`src/rtl/dino_game_ctrl.sv`:
```
`default_nettype none
// ============================================================================
// Module   : dino_game_ctrl
// Purpose  : Game controller for the Rex runner. Owns the game state machine,
//            the dinosaur jump profile, N_OBS independently scrolling
//            obstacles, overlap collision detection and a saturating score.
// Revision : 1.0 - initial release
// ----------------------------------------------------------------------------
// Ports
//   clk     in   1            system clock
//   rst     in   1            asynchronous reset, active-high
//   in_up   in   1            jump/start button (level, asynchronous)
//   gpu_en  out  1            renderer enable (high in RUN/JUMP)
//   state   out  2            0 IDLE, 1 RUN, 2 JUMP, 3 OVER
//   dino_y  out  16           dinosaur height offset
//   obs_x   out  N_OBS*X_W    obstacle i x at [i*X_W +: X_W]
//   score   out  16           ticks survived, saturating at 16'hFFFF
//   hit     out  1            one-cycle pulse on the collision entering OVER
// ----------------------------------------------------------------------------
// Build option
//   SPEEDUP_EN : when defined, the obstacle step grows with the score
//                (OBS_STEP + score[15:8], capped at 2*OBS_STEP).
// ============================================================================
module dino_game_ctrl #(
  parameter int N_OBS     = 2,
  parameter int X_W       = 16,
  parameter int DIV       = 50,
  parameter int OBS_STEP  = 8,
  parameter int SPAWN_X   = 240,
  parameter int SPACING   = 120,
  parameter int DESPAWN_X = 10,
  parameter int OBS_W     = 16,
  parameter int OBS_H     = 26,
  parameter int DINO_XL   = 16,
  parameter int DINO_XR   = 32,
  parameter int H1        = 15,
  parameter int H2        = 27,
  parameter int H3        = 34,
  parameter int H4        = 36
) (
  input  logic                 clk,
  input  logic                 rst,
  input  logic                 in_up,
  output logic                 gpu_en,
  output logic [1:0]           state,
  output logic [15:0]          dino_y,
  output logic [N_OBS*X_W-1:0] obs_x,
  output logic [15:0]          score,
  output logic                 hit
);

  typedef enum logic [1:0] {
    ST_IDLE = 2'd0,
    ST_RUN  = 2'd1,
    ST_JUMP = 2'd2,
    ST_OVER = 2'd3
  } state_t;

  localparam int             c_div_w   = (DIV > 0) ? $clog2(DIV + 1) : 1;
  localparam logic [c_div_w-1:0] c_div_max = c_div_w'(DIV);
  localparam logic [X_W-1:0] c_despawn = X_W'(DESPAWN_X);
  localparam logic [X_W-1:0] c_spawn   = X_W'(SPAWN_X);
  localparam logic [X_W-1:0] c_dino_xr = X_W'(DINO_XR);
  localparam logic [X_W:0]   c_dino_xl = (X_W + 1)'(DINO_XL);
  localparam logic [X_W:0]   c_obs_w   = (X_W + 1)'(OBS_W);
  localparam logic [15:0]    c_obs_h   = 16'(OBS_H);
  localparam logic [15:0]    c_h1      = 16'(H1);
  localparam logic [15:0]    c_h2      = 16'(H2);
  localparam logic [15:0]    c_h3      = 16'(H3);
  localparam logic [15:0]    c_h4      = 16'(H4);

  // Registered state
  state_t               r_state;
  logic                 r_meta;
  logic                 r_q0;
  logic                 r_q1;
  logic [c_div_w-1:0]   r_div;
  logic [2:0]           r_level;
  logic                 r_up;
  logic [15:0]          r_dino_y;
  logic [X_W-1:0]       r_obs [N_OBS];
  logic [15:0]          r_score;
  logic                 r_hit;

  // Next-state values
  state_t               w_state_nxt;
  logic [c_div_w-1:0]   w_div_nxt;
  logic [2:0]           w_level_nxt;
  logic                 w_up_nxt;
  logic [15:0]          w_dino_nxt;
  logic [X_W-1:0]       w_obs_nxt [N_OBS];
  logic [15:0]          w_score_nxt;
  logic                 w_hit_nxt;

  logic                 w_press;
  logic                 w_active;
  logic                 w_tick;
  logic                 w_collide;
  logic [X_W-1:0]       w_step;

  // Reload position of obstacle channel i.
  function automatic logic [X_W-1:0] f_obs_init(input int idx);
    return X_W'(SPAWN_X + idx * SPACING);
  endfunction

  // Jump height for a given profile level; level 0 is the ground.
  function automatic logic [15:0] f_height(input logic [2:0] lvl);
    case (lvl)
      3'd1:    return c_h1;
      3'd2:    return c_h2;
      3'd3:    return c_h3;
      3'd4:    return c_h4;
      default: return 16'd0;
    endcase
  endfunction

  // r_meta absorbs metastability of the asynchronous button; q0/q1 then
  // form the edge detector so a held button yields exactly one press.
  assign w_press  = r_q0 & ~r_q1;
  assign w_active = (r_state == ST_RUN) || (r_state == ST_JUMP);
  assign w_tick   = w_active && (r_div == c_div_max);

`ifdef SPEEDUP_EN
  localparam logic [X_W+8:0] c_step_base = (X_W + 9)'(OBS_STEP);
  localparam logic [X_W+8:0] c_step_cap  = (X_W + 9)'(2 * OBS_STEP);
  logic [X_W+8:0] w_step_sum;

  always_comb begin
    w_step_sum = c_step_base + (X_W + 9)'(r_score[15:8]);
    w_step     = (w_step_sum > c_step_cap) ? c_step_cap[X_W-1:0]
                                           : w_step_sum[X_W-1:0];
  end
`else
  assign w_step = X_W'(OBS_STEP);
`endif

  // Overlap test on registered positions; the X_W+1 sum keeps x+OBS_W from
  // wrapping near the top of the coordinate range.
  always_comb begin
    w_collide = 1'b0;
    if (w_active && (r_dino_y < c_obs_h)) begin
      for (int i = 0; i < N_OBS; i++) begin
        if ((r_obs[i] < c_dino_xr) &&
            (({1'b0, r_obs[i]} + c_obs_w) > c_dino_xl)) begin
          w_collide = 1'b1;
        end
      end
    end
  end

  always_comb begin
    w_state_nxt = r_state;
    w_div_nxt   = r_div;
    w_level_nxt = r_level;
    w_up_nxt    = r_up;
    w_dino_nxt  = r_dino_y;
    w_score_nxt = r_score;
    w_hit_nxt   = 1'b0;
    for (int i = 0; i < N_OBS; i++) begin
      w_obs_nxt[i] = r_obs[i];
    end

    if (w_collide) begin
      // Collision wins over any same-cycle tick or press: everything freezes.
      w_state_nxt = ST_OVER;
      w_hit_nxt   = 1'b1;
      w_div_nxt   = '0;
    end else begin
      case (r_state)
        ST_IDLE: begin
          if (w_press) begin
            w_state_nxt = ST_RUN;
            w_score_nxt = 16'd0;
            w_div_nxt   = '0;
          end
        end

        ST_RUN, ST_JUMP: begin
          w_div_nxt = w_tick ? '0 : r_div + c_div_w'(1);

          if (w_tick) begin
            if (r_score != 16'hFFFF) begin
              w_score_nxt = r_score + 16'd1;
            end
            // Despawn test happens before the subtraction, so x never
            // underflows for legal parameter sets.
            for (int i = 0; i < N_OBS; i++) begin
              if (r_obs[i] < c_despawn) begin
                w_obs_nxt[i] = c_spawn;
              end else begin
                w_obs_nxt[i] = r_obs[i] - w_step;
              end
            end
          end

          if (r_state == ST_RUN) begin
            if (w_press) begin
              w_state_nxt = ST_JUMP;
              w_level_nxt = 3'd0;
              w_up_nxt    = 1'b1;
            end
          end else if (w_tick) begin
            // Profile climbs 0->4 then descends 4->0; landing returns to RUN.
            if (r_up) begin
              w_level_nxt = r_level + 3'd1;
              if (r_level == 3'd3) begin
                w_up_nxt = 1'b0;
              end
            end else begin
              w_level_nxt = r_level - 3'd1;
              if (r_level == 3'd1) begin
                w_state_nxt = ST_RUN;
              end
            end
            w_dino_nxt = f_height(w_level_nxt);
          end
        end

        ST_OVER: begin
          if (w_press) begin
            w_state_nxt = ST_IDLE;
            w_dino_nxt  = 16'd0;
            w_level_nxt = 3'd0;
            w_up_nxt    = 1'b0;
            w_div_nxt   = '0;
            for (int i = 0; i < N_OBS; i++) begin
              w_obs_nxt[i] = f_obs_init(i);
            end
          end
        end

        default: w_state_nxt = ST_IDLE;
      endcase
    end
  end

  always_ff @(posedge clk or posedge rst) begin
    if (rst) begin
      r_meta   <= 1'b0;
      r_q0     <= 1'b0;
      r_q1     <= 1'b0;
      r_state  <= ST_IDLE;
      r_div    <= '0;
      r_level  <= 3'd0;
      r_up     <= 1'b0;
      r_dino_y <= 16'd0;
      r_score  <= 16'd0;
      r_hit    <= 1'b0;
      for (int i = 0; i < N_OBS; i++) begin
        r_obs[i] <= f_obs_init(i);
      end
    end else begin
      r_meta   <= in_up;
      r_q0     <= r_meta;
      r_q1     <= r_q0;
      r_state  <= w_state_nxt;
      r_div    <= w_div_nxt;
      r_level  <= w_level_nxt;
      r_up     <= w_up_nxt;
      r_dino_y <= w_dino_nxt;
      r_score  <= w_score_nxt;
      r_hit    <= w_hit_nxt;
      for (int i = 0; i < N_OBS; i++) begin
        r_obs[i] <= w_obs_nxt[i];
      end
    end
  end

  generate
    for (genvar gi = 0; gi < N_OBS; gi++) begin : g_obs_out
      assign obs_x[gi*X_W +: X_W] = r_obs[gi];
    end
  endgenerate

  assign state  = r_state;
  assign gpu_en = w_active;
  assign dino_y = r_dino_y;
  assign score  = r_score;
  assign hit    = r_hit;

endmodule
`default_nettype wire

```
`config.mk`:
```
export PLATFORM = asap7
export DESIGN_NAME = dino_game_ctrl
export DESIGN_NICKNAME = d
export VERILOG_FILES = /design/src/rtl/dino_game_ctrl.sv
export SDC_FILE = /design/constraint.sdc
export NUM_CORES = 1
export LEC_CHECK = 0
export BUFFER_PORTS_ARGS = -buffer_cell BUFx2_ASAP7_75t_R
export CORE_ASPECT_RATIO = 0.8
export CORE_UTILIZATION = 55
export CORNER = WC
export CTS_CLUSTER_DIAMETER = 30
export DETAILED_ROUTE_END_ITERATION = 10
export GPL_TIMING_DRIVEN = 0
export PLACE_DENSITY = 0.77
export SLEW_MARGIN = 20
export SYNTH_ARGS = -nofsm -noshare
export SYNTH_HDL_FRONTEND = slang
export SYNTH_SLANG_ARGS = --single-unit
```
`constraint.sdc`:
```
# times in ps, capacitances in fF
create_clock -name clk -period 601 [get_ports clk]
set_input_delay 30.05 -clock clk [delete_from_list [all_inputs] [get_ports clk]]
set_output_delay 30.05 -clock clk [all_outputs]
set_load 3 [all_outputs]
```
# Word-level counts from Yosys, hierarchy flattened
# Cells that the tools add are included.
[word_totals]
register_bits = 80
latchBits = 0
ram_bits = 0
rom_bits = 0
inputBits = 3
elab_cells = 117
mem_count = 0
[op_classes]
add_sub_neg = 8
mul = 0
div_mod_pow = 0
n_lt_le_gt_ge = 7
n_eq_ne = 25
shift = 0
n_mux = 46
bitwise_logic = 3
reduce_logical = 16
[ops]
columns = ["cell", "n"]
rows = [
  ["$mux W16", 7],
  ["$mux W32", 2],
  ["$pmux W16 S2", 2],
  ["$pmux W32 S2", 1],
  ["$add A16 B5 Y17 const B", 2],
  ["$gt A17 B5 Y1 const B", 2],
  ["$lt A16 B4 Y1 const B", 2],
  ["$lt A16 B6 Y1 const B", 2],
  ["$sub A16 B4 Y16 const B", 2],
  ["$mux W3", 8],
  ["$pmux W6 S4", 1],
  ["$mux W6", 3],
  ["$add A16 B1 Y16 const B", 1],
  ["$lt A16 B5 Y1 const B", 1],
  ["$mux W2", 8],
  ["$ne A16 B16 Y1 const B", 1],
  ["$ne A4 B4 Y1 const B", 4],
  ["$reduce_and A5 Y1", 3],
  ["$ne A3 B3 Y1 const B", 4],
  ["$pmux W6 S2", 1],
  ["$mux W1", 10],
  ["$ne A2 B2 Y1 const B", 5],
  ["$eq A3 B2 Y1 const B", 3],
  ["$add A6 B1 Y6 const B", 1],
  ["21 further kinds", 29],
]

# Longest topological paths before layout
# Gate-level depths: netlist of run 1.
[logic_depth]
word_depth = 12
depth_mapped = 10

# Worst setup path after synthesis of run 1
# Ideal clock, no wire load.
[synth_timing]
path_kind = "reg2reg"
start = "register r_score[7] (netlist: score[7])"
end = "register r_score[6] (netlist: score[6])"
setup_time_ps = 33.0
arrival_ps = 476.3
required_time_ps = 568.0
setup_slack_ps = 91.7
path_stages_with_launch = 10
n_path_buf = 3
cell_sequence = "DFFASRHQNx1 > OR5x1 > OR4x1 > BUFx6f > NOR3x2 > AND3x4 > BUFx3 > OR3x1 > AO32x1 > BUFx3"
[synth_between]
elab_chain_len = 3
[synth_lines]
columns = ["item", "line_no", "text"]
rows = [
  ["start: declaration", "82", "logic [15:0] r_score;"],
  ["start signal: assignment", "261", "r_score <= w_score_nxt;"],
  ["$ne A16 B16 Y1", "182", "if (r_score != 16'hFFFF) begin"],
  ["$ne A2 B2 Y1 (no source line)", "--", ""],
  ["$reduce_and A5 Y1 (no source line)", "--", ""],
]
# No other way between the ends.
# A chain may end at the register's enable or synchronous reset.

# Worst setup path in the final report of run 1
[layout_timing]
start = "register r_state[1] (netlist: state[1])"
end = "register r_obs (netlist bit obs_x[9])"
[layout_between]
elab_chain_len = 6
elab_cells_between_ends = 14
[layout_lines]
columns = ["item", "line_no", "text"]
rows = [
  ["start: declaration", "73", "state_t r_state;"],
  ["start signal: assignment", "256", "r_state <= w_state_nxt;"],
  ["$eq A2 B1 Y1 or $eq A2 B2 Y1 (tied branches)", "120, 169", ""],
  ["$logic_or A1 B1 Y1", "120", "assign w_active = (r_state == ST_RUN) || (r_state == ST_JUMP);"],
  ["$logic_and A1 B1 Y1", "141", "if (w_active && (r_dino_y < c_obs_h)) begin"],
  ["$mux W1", "141", ""],
  ["$not A1 Y1 (no source line)", "--", ""],
  ["$reduce_and A4 Y1 (no source line)", "--", ""],
  ["end signal: indexed assignment", "250", "r_obs[i] <= f_obs_init(i);"],
  ["end signal: indexed assignment", "264", "r_obs[i] <= w_obs_nxt[i];"],
  ["end: declaration", "81", "logic [X_W-1:0] r_obs [N_OBS];"],
]
# Parallel ways exist; a longest one is shown, timed or not.

==> results of run 1 <==
[metal layers]
metal / vias up / track usage, %
M1: 1756 / -
M2: 2445 / 22.7
M3: 280 / 18.3
M4: 47 / 3.76
M5: 0 / 2.29
M6: 0 / 0
M7: - / 0
[cells by family after synthesis]
family                 after synthesis
buffers and inverters              125
flip-flops                          63
AO/OA/AOI/OAI                      110
AND/OR/NAND/NOR                    151
XOR/XNOR                             7
other                                2
[what timing repair did]
item / 4_1_cts / 5_1_grt
endpoints found under the hold margin: 33 / 0
hold buffers: 6 / 0
gates resized for setup: 0 / 0
[cells in the final DEF, fill, tap and decap left out, types with 16 or more instances in the layout]
| cell type | count |
|---|---|
| TIEHIx1 | 63 |
| BUFx2 | 100 |
| INVx1 | 66 |
| OA21x2 | 24 |
| AO21x1 | 28 |
| AND3x1 | 20 |
| AO32x1 | 21 |
| TIELOx1 | 16 |
| DFFASRHQNx1 | 63 |
| NAND2x1 | 17 |
| OR3x1 | 30 |
| NOR2x1 | 17 |
| AND2x2 | 25 |
[stage by stage]
| stage | cell area [µm²] | total power [mW] |
|---|---|---|
| global route | 71.3 | 0.550 |
| floorplan | 62.7 | 0.403 |
| finish | 71.3 | 0.530 |
| CTS | 71.3 | 0.530 |
| detailed placement | 69.3 | 0.463 |
| global placement | 68.6 | 0.458 |
[power groups by stage]
stage / logic [mW] / registers, mW / clock network (mW)
after global placement: 0.314 / 0.144 / 0
after global routing: 0.335 / 0.145 / 0.0703
after CTS: 0.320 / 0.142 / 0.0678
final: 0.321 / 0.143 / 0.0667
after detailed placement: 0.318 / 0.144 / 0
after floorplan: 0.263 / 0.140 / 0
[cell type report]
cell class              instances  area [µm²]
plain buffers                  56        4.62
clock buffers                  12        1.34
clock inverters                 3       0.219
fillers                       613        34.8
inverters                      69        3.13
multi-input cells             268        27.7
flip-flops and latches         63        23.9
well taps                      68        1.98
tie cells                      79        3.46
repair buffers                 62        5.02
[critical path, cell delays in order (launching register included)]
cell and delay (ps):
DFFASRHQNx1 94, BUFx2 57, NOR2x1 67, OA21x2 48, AO211x2 40, AOI21x1 70
BUFx2 76, AO32x1 46, BUFx2 27
[flip-flops by register name, indices dropped and copies added (netlist names)]
| register | cells |
|---|---|
| obs_x | 26 |
| r_q0 | 1 |
| state | 2 |
| r_div | 6 |
| score | 16 |
| hit | 1 |
| dino_y | 5 |
| r_up | 1 |
| r_meta | 1 |
| r_level | 3 |
| r_q1 | 1 |
[worst max path at each step]
stage / startpoint / to / slack, ps / cells after the start
floorplan: score[7] / score[6] / 92 / 9
global placement: rst / obs_x[19] / 27 / 2
detailed placement: state[1] / obs_x[7] / 54 / 8
CTS: state[1] / obs_x[9] / 46 / 8
global route: state[1] / obs_x[9] / 30 / 8
finish: state[1] / obs_x[9] / 42 / 8
==> results.md, run 1 <==
* Outcome: finished clean
* Wire length on M4 at 128 µm
* Post-CTS setup buffer count at 0
* Final WS setup at 42.0 ps
* XOR/XNOR share of the synthesized area at 1.89%
* Pre-CTS setup slack at 53.5 ps
* Synth area leader: DFFASRHQNx1
* Diodes inserted at 0
* PortBufs at 54
* DRT iter0 DRCs at 84
* Most numerous cell in the Yosys netlist: INVx1
* Worst R2R End: obs_x[9]
* Slew headroom at 55.9%
* First-pass GRT wire length at 1880 µm
* Die X-Extent at 13.6 µm
* Adder-Cell Fraction of Synth Area at 0%
* Grt total ovfl at 0
* Flop pwr share at 26.9%
* DRC viols at 0
* Total core area at 106 µm²
* Critical path arrival at 622 ps
* Worst setup EP type: flip-flop
* Synth Register Bits at 63
* Hold Slack at 14.9 ps
* Vias per cell at 6.66
* Yosys top cell area share at 40.2%
* Primary FF master, synth: DFFASRHQNx1
* RSZ-0062 raised after global routing: false
* Layout Nets at 611
* Hold Crit Endpoint: r_meta
* Share of layout cells above drive strength 1 at 34.8%
* Crit path time final at 559 ps
* Cells after Synth at 458
* LEAKAGE at 813 nW
* DRT M2 WL at 449 µm
* Area Overhead vs Synth at 20.2%
* Vias in the first global route at 4,154
* Simple-Gate Fraction of Synth Area at 24.2%
* Util after Layout at 67.2%
* Startpoint types: flip-flop
* Commonest cells in the netlist: INVx1, DFFASRHQNx1, BUFx2, OR3x1, AO21x1
* H-tree levels at 3
* TritonCTS Sinks at 63
* Fin crit share at 93.0%
* Cell-internal power at 291 µW
* Pwr/cell area at 7430 mW/mm²
* ANT nets after route at 0
* Crit Path Class: flip-flop to flip-flop
* Pins Over Slew Limit at 0
* Yosys warns at 1
* Synth top area cells: DFFASRHQNx1, INVx1, BUFx2
* Ys async rst share at 100%
* Routed WL at 1150 µm
* DP HPWL at 885 µm
* Clock share of power at 12.6%
* Top-Level Pins at 71
* NetSw at 238 µW
* Post-synth cell types at 39
* DR pass1 iterations at 3
* Area of the die at 154 µm²
* Sequential element share of the synthesized area at 40.2%
* Clock latency at the later pin of the worst-skew pair at 91 ps
* Hold_sp: in_up
* CTS tree: built
* M3 routed WL at 539 µm
* RR Startpoint: state[1]
* CP Max Fanout at 10
* Hold Crit Depth at 4
* Vias post-DR at 4,528
* Critical Path RT at 664 ps
* Root Buffer: BUFx4
* Fmax at 1.79 GHz
* Initial Util at 56.0%
* Average size of a mapped cell at 0.130 µm²
* Clk buf depth at 2
* Reg2reg path depth at 8
* Post-synthesis compound-gate area fraction at 20.5%
* Clk_skew at 6.40 ps
* Setup Total Neg Slack at 0 ps
* Worst hold-check path type: input pin to flip-flop
* GRT Total Usage at 9.55%
* Max-Cap Viols at 0
* Cts bufs inserted at 9
* Clk slew on worst S/H paths at 32 ps
* Count of final hold-check violations at 0
* Slew at the pin closest to its max-slew limit at 141 ps
* Comb pwr share at 60.5%
* Gpl congestion at 0.525
* Largest net degree at the start of global routing at 32
* DIE HEIGHT at 11.3 µm
* Drt wl/cell at 1.70 µm
* Non-Filler Instances at 680
* Synthesized area at 59.4 µm²
* R2R Setup Slk at 42 ps
* Worst vdd ir at 1.92 mV
* # setup viols final at 0
* Largest family of logic cells by synthesized area: simple AND/OR/NAND/NOR gates
* Highest routed layer: M5
* Site Rows at 34
* Sw Share at 45.0%
* Inst Count DP at 659
No activity file was read; power rests on OpenSTA's default activity.
==> run 2: changes to the inputs <==
BUFFER_PORTS_ARGS = not set   (was -buffer_cell BUFx2_ASAP7_75t_R)
DONT_BUFFER_PORTS = 1   (was not set)
MAX_ROUTING_LAYER = M5   (was not set)
PLACE_DENSITY = 0.71   (was 0.77)
==> run 2 against run 1 <==
Fmax fell by 0.14%. Cell count shrank 7.6%. Largest power group unchanged. Utilization decreased by 3.5 points. Design area decreased by 5.2%. Setup slack lost 0.76 ps. Clock-buffer cell count rose by 2.
==> results.md, run 2 (synthesized netlist as in run 1, its figures left out) <==
* Outcome: finished clean
* Commonest non-fill, non-tap cell in the layout: INVx1
* Grt total ovfl at 0 (unchanged)
* Pins Over Slew Limit at 0 (unchanged)
* DRT iter0 DRCs at 120 (+43%)
* Largest net degree at the start of global routing at 28 (-13%)
* Clk_skew at 6.35 ps (-0.0449 ps)
* Crit-path most repeated cell: BUFx2
* Initial Util at 56.0% (unchanged)
* CP Max Fanout at 10 (unchanged)
* Crit Path Class: flip-flop to flip-flop
* DR pass1 iterations at 4 (+1)
* Count of final hold-check violations at 0 (unchanged)
* Largest register FFs at 26 (unchanged)
* Worst setup path startpoint: state[1]
* ANT nets after route at 0 (unchanged)
* Vias per cell at 6.95 (+4.4%)
* Layout Nets at 558 (-8.7%)
* Setup Total Neg Slack at 0 ps (unchanged)
* Area Overhead vs Synth at 13.9%
* Top-Level Pins at 71 (unchanged)
* DP HPWL at 859 µm (-2.9%)
* Pwr/cell area at 7560 mW/mm² (+1.8%)
* Area of the die at 154 µm² (unchanged)
* RSZ-0062 raised after global routing: false
* TritonCTS Sinks at 63 (unchanged)
* # setup viols final at 0 (unchanged)
* CP Cell Sequence: BUFx2 -> NOR2x1 -> OA21x2 -> AO211x2 -> AOI21x1 -> BUFx2 -> AO32x1 -> BUFx2
* CP Buf/Inv Count at 3 (unchanged)
* Hold_sp: in_up
* Cell family with most CP delay: compound AO/OA/AOI/OAI gates
* Total core area at 106 µm² (unchanged)
* LEAKAGE at 725 nW (-11%)
* Fin crit share at 93.1% (+0.13 points)
* Drt wl/cell at 1.82 µm (+7.2%)
* GRT Total Usage at 12.4% (+2.9 points)
* Site Rows at 34 (unchanged)
* Worst hold-check path type: input pin to flip-flop
* Slew at the pin closest to its max-slew limit at 142 ps (+1.00 ps)
* Largest stage delay, worst path at 94 ps (about the same)
* Clock latency at the later pin of the worst-skew pair at 90 ps (about the same)
* RR Startpoint: state[1]
* Worst setup EP type: flip-flop
* Max-Cap Viols at 0 (unchanged)
* Post-cts resize count at 0 (unchanged)
* Fillers at 592 (-3.4%)
* Die X-Extent at 13.6 µm (unchanged)
* Worst vdd ir at 1.83 mV (-4.5%)
* Crit path time final at 560 ps (+0.760 ps)
* Critical Path RT at 662 ps (-2 ps)
* Critical path arrival at 620 ps (about the same)
* Clk buf depth at 2 (unchanged)
* Vias post-DR at 4,366 (-3.6%)
* Vias in the first global route at 4,081 (-1.8%)
* Cts bufs inserted at 9 (unchanged)
* Startpoint types: flip-flop
* CTS tree: built
* Fmax at 1.79 GHz (-0.14%)
* Gpl congestion at 0.569 (+8.5%)
* Slowest-stage cell, CP: DFFASRHQNx1
* PortBufs at 0 (-100%)
* Share of layout cells above drive strength 1 at 28.7% (-6.1 points)
* Clk slew on worst S/H paths at 30 ps (-2 ps)
* Most frequent cells in the layout: INVx1, DFFASRHQNx1, TIEHIx1
* Total power at 511 µW (-3.5%)
* Pre-CTS setup slack at 50.4 ps (-3.10 ps)
* Final WS setup at 41.3 ps (-0.760 ps)
* Routed WL at 1140 µm (-0.95%)
* Root Buffer: BUFx4
* DIE HEIGHT at 11.3 µm (unchanged)
* First-pass GRT wire length at 1870 µm (-0.64%)
* Util after Layout at 63.7% (-3.5 points)
* DRC viols at 0 (unchanged)
* H-tree levels at 3 (unchanged)
* Diodes inserted at 0 (unchanged)
* Slew headroom at 55.6% (-0.31 points)
## run 2: changes by cell type in the layout (fill, tap and decap cells not counted)
cell,before,now
BUFx2,100,48
INVx3,4,3
BUFx10,0,1
BUFx16f,2,1
BUFx12f,0,1
## run 2: metrics by stage
| step | hold WS (ps) | area, µm² | std cells |
|---|---|---|---|
| after global placement | 11.3 | 64.7 | 603 |
| final | 17.2 | 67.6 | 628 |
| after global routing | 12.3 | 67.6 | 628 |
| after CTS | 14.0 | 67.6 | 628 |
| after floorplan | 11.2 | 62.7 | 535 |
| after detailed placement | 11.3 | 65.3 | 605 |
## run 2: layer usage
| layer | track usage [%] | routed length (µm) | vias up |
|---|---|---|---|
| M7 | - | 0 | - |
| M6 | - | 0 | 0 |
| M5 | 1.84 | 36 | 0 |
| M4 | 4.02 | 132 | 42 |
| M3 | 18.4 | 525 | 298 |
| M2 | 22.4 | 447 | 2375 |
| M1 | - | - | 1651 |
## run 2: cell type report
class                           instances  area, µm²  share of cell area, %
Buffer                                 56       4.62                   6.84
Clock buffer                           14       1.62                   2.39
Clock inverter                          2      0.146                  0.216
Inverter                               69       3.13                   4.64
Multi-Input combinational cell        268       27.7                   40.9
Sequential cell                        63       23.9                   35.3
Tap cell                               68       1.98                   2.93
Tie cell                               79       3.46                   5.11
Timing Repair Buffer                    9       1.09                   1.62
## run 2: final timing paths
path,slack (ps),cells after the start,endpoint
setup / recovery,41,8,obs_x[13]
hold / removal,17,4,r_meta
min in group asynchronous,20,4,obs_x[8]
setup reg to reg,41,8,obs_x[13]
hold reg to reg,69,1,r_q0
max in group asynchronous,451,5,obs_x[21]
## run 2: power by group
group	switching [mW]	internal (mW)
sequential	0.0297	0.113
clock	0.0339	0.0387
combinational	0.169	0.127
## run 2: repair_timing
item	4_1_cts	5_1_grt
endpoints found under the hold margin	64	0
hold buffers	7	0
setup buffers	0	0
endpoints found under the setup margin	0	0
## run 2: worst reg2reg max path: cells and delay by family, from the launching register on
family / cells / stage delay [ps]
flip-flops: 1 / 94
buffers and inverters: 3 / 162
AND/OR/NAND/NOR: 1 / 65
AO/OA/AOI/OAI: 4 / 211
==> run 3: changes to the inputs <==
SLEW_MARGIN = not set   (was 20)
clock period = 657 ps   (was 601 ps; I/O delays follow)
==> run 3 against run 2 <==
Highest routed layer unchanged. Clock skew is 0.19 ps higher. Clock-buffer cell count stayed put. Critical path depth stayed put. Cell count is 0.16% higher. Wire length hardly changed. Utilization is 0.055 points higher. Design area hardly changed. Register-to-register slack better by 55 ps. Critical path type unchanged. Fmax is 0.19% lower.
==> results.md, run 3 (synthesized netlist as in run 1, its figures left out) <==
* Hold Slack at 19.6 ps (+2.42 ps)
* Routed WL at 1140 µm (about the same)
* First-pass GRT wire length at 1880 µm (+0.48%)
* Commonest non-fill, non-tap cell in the layout: INVx1
* CP Buf/Inv Count at 3 (unchanged)
* RSZ-0062 raised after global routing: false
* Area Overhead vs Synth at 14.0% (about the same)
* Total core area at 106 µm² (unchanged)
* Outcome: finished clean
* Crit-path most repeated cell: BUFx2
* Total power at 468 µW (-8.5%)
* Setup Total Neg Slack at 0 ps (unchanged)
* PortBufs at 0 (unchanged)
* Slew at the pin closest to its max-slew limit at 144 ps (+1.75 ps)
* CTS tree: built
* Pins Over Slew Limit at 0 (unchanged)
* Hold Crit Endpoint: r_meta
* Vias post-DR at 4,365 (-0.023%)
* Hold Crit Depth at 4 (unchanged)
* Count of final hold-check violations at 0 (unchanged)
* Clk slew on worst S/H paths at 31 ps (about the same)
* Largest net degree at the start of global routing at 28 (unchanged)
* ANT nets after route at 0 (unchanged)
* Area of the die at 154 µm² (unchanged)
* Reg2reg path depth at 8 (unchanged)
* Critical path arrival at 622 ps (about the same)
* Max-Cap Viols at 0 (unchanged)
* Largest register FFs at 26 (unchanged)
* Startpoint types: flip-flop
* RR Startpoint: state[1]
* Layout Nets at 559 (+0.18%)
* Cell family with most CP delay: compound AO/OA/AOI/OAI gates
* Vias per cell at 6.94 (-0.18%)
* Cts bufs inserted at 9 (unchanged)
* TritonCTS Sinks at 63 (unchanged)
* Diodes inserted at 0 (unchanged)
* Pwr/cell area at 6920 mW/mm² (-8.6%)
* Top-Level Pins at 71 (unchanged)
* GRT Total Usage at 12.4% (+0.042 points)
* DP HPWL at 859 µm (about the same)
* Slew headroom at 55.0% (-0.55 points)
* DRT iter0 DRCs at 145 (+21%)
* Fmax at 1.78 GHz (-0.19%)
* CP Cell Sequence: BUFx2 -> NOR2x1 -> OA21x2 -> AO211x2 -> AOI21x1 -> BUFx2 -> AO32x1 -> BUFx2
* Site Rows at 34 (unchanged)
* Vias in the first global route at 4,076 (-0.12%)
* Crit Path Class: flip-flop to flip-flop
* Clk_skew at 6.54 ps (+0.187 ps)
* CP Max Fanout at 10 (unchanged)
* Util after Layout at 63.8% (about the same)
* Slowest-stage cell, CP: DFFASRHQNx1
* Most frequent cells in the layout: INVx1, DFFASRHQNx1, TIEHIx1
* Post-CTS setup buffer count at 0 (unchanged)
* Drt wl/cell at 1.82 µm (about the same)
* R2R Setup Slk at 96 ps (+55 ps)
* DIE HEIGHT at 11.3 µm (unchanged)
* Worst R2R End: obs_x[13]
* Clock latency at the later pin of the worst-skew pair at 90 ps (about the same)
* Share of layout cells above drive strength 1 at 28.9% (+0.13 points)
* Crit path time final at 561 ps (+1.07 ps)
* Worst vdd ir at 1.69 mV (-8.0%)
* H-tree levels at 3 (unchanged)
* DRC viols at 0 (unchanged)
* LEAKAGE at 725 nW (about the same)
* Hold_sp: in_up
* # setup viols final at 0 (unchanged)
* Initial Util at 56.0% (unchanged)
* Largest stage delay, worst path at 94 ps (about the same)
* Grt total ovfl at 0 (unchanged)
* Root Buffer: BUFx4
* Die X-Extent at 13.6 µm (unchanged)
* Gpl congestion at 0.569 (unchanged)
* DR pass1 iterations at 4 (unchanged)
* Worst setup EP type: flip-flop
* Clk buf depth at 2 (unchanged)
* Critical Path RT at 718 ps (+56 ps)
* Worst hold-check path type: input pin to flip-flop
* Fin crit share at 85.4% (-7.8 points)
run 3: changes by cell type in the layout (fill, tap and decap cells not counted):
cell and change:
INVx4 -1, INVx3 +1, BUFx2 +1
run 3: tightest hold or removal path: stages:
cell	delay, ps
BUFx2	23
BUFx2	26
BUFx2	26
BUFx2	27
run 3: worst max-delay path by stage:
stage / startpoint / to / cells past startpoint
2_1_floorplan: score[7] / score[6] / 9
3_3_place_gp: state[1] / obs_x[9] / 8
5_1_grt: state[1] / obs_x[9] / 8
4_1_cts: state[1] / obs_x[9] / 8
3_5_place_dp: state[1] / obs_x[9] / 8
6_report: state[1] / obs_x[13] / 8
run 3: cell type report:
class | count | area [µm²]
inverters | 69 | 3.12
well taps | 68 | 1.98
tie cells | 79 | 3.46
multi-input cells | 268 | 27.7
flip-flops and latches | 63 | 23.9
clock inverters | 2 | 0.146
repair buffers | 10 | 1.17
clock buffers | 14 | 1.62
fillers | 592 | 38.4
plain buffers | 56 | 4.62
run 3: layer usage:
metal / up-vias / wire, µm / GRT usage (%)
M3: 274 / 528 / 18.4
M6: 0 / 0 / -
M4: 42 / 130 / 4.05
M2: 2396 / 451 / 22.6
M5: 0 / 33 / 1.76
M1: 1653 / - / -
M7: - / 0 / -
run 3: power breakdown:
group / switching (mW) / internal, mW / leakage, nW
registers: 0.0272 / 0.103 / 133
clock network: 0.0312 / 0.0354 / 29.7
logic: 0.155 / 0.116 / 563
run 3: per-stage QoR:
stage / area (µm²) / cells / worst slack, ps
3_5_place_dp: 65.3 / 605 / 106
6_report: 67.7 / 629 / 96.2
5_1_grt: 67.7 / 629 / 80.4
2_1_floorplan: 62.7 / 535 / 148
4_1_cts: 67.7 / 629 / 101
3_3_place_gp: 64.7 / 603 / 111
run 3: repair_timing:
action | CTS | global route
hold buffers | 8 | 0
endpoints found under the setup margin | 0 | 0
resized for setup | 0 | 0
hold endpoints to repair | 64 | 0
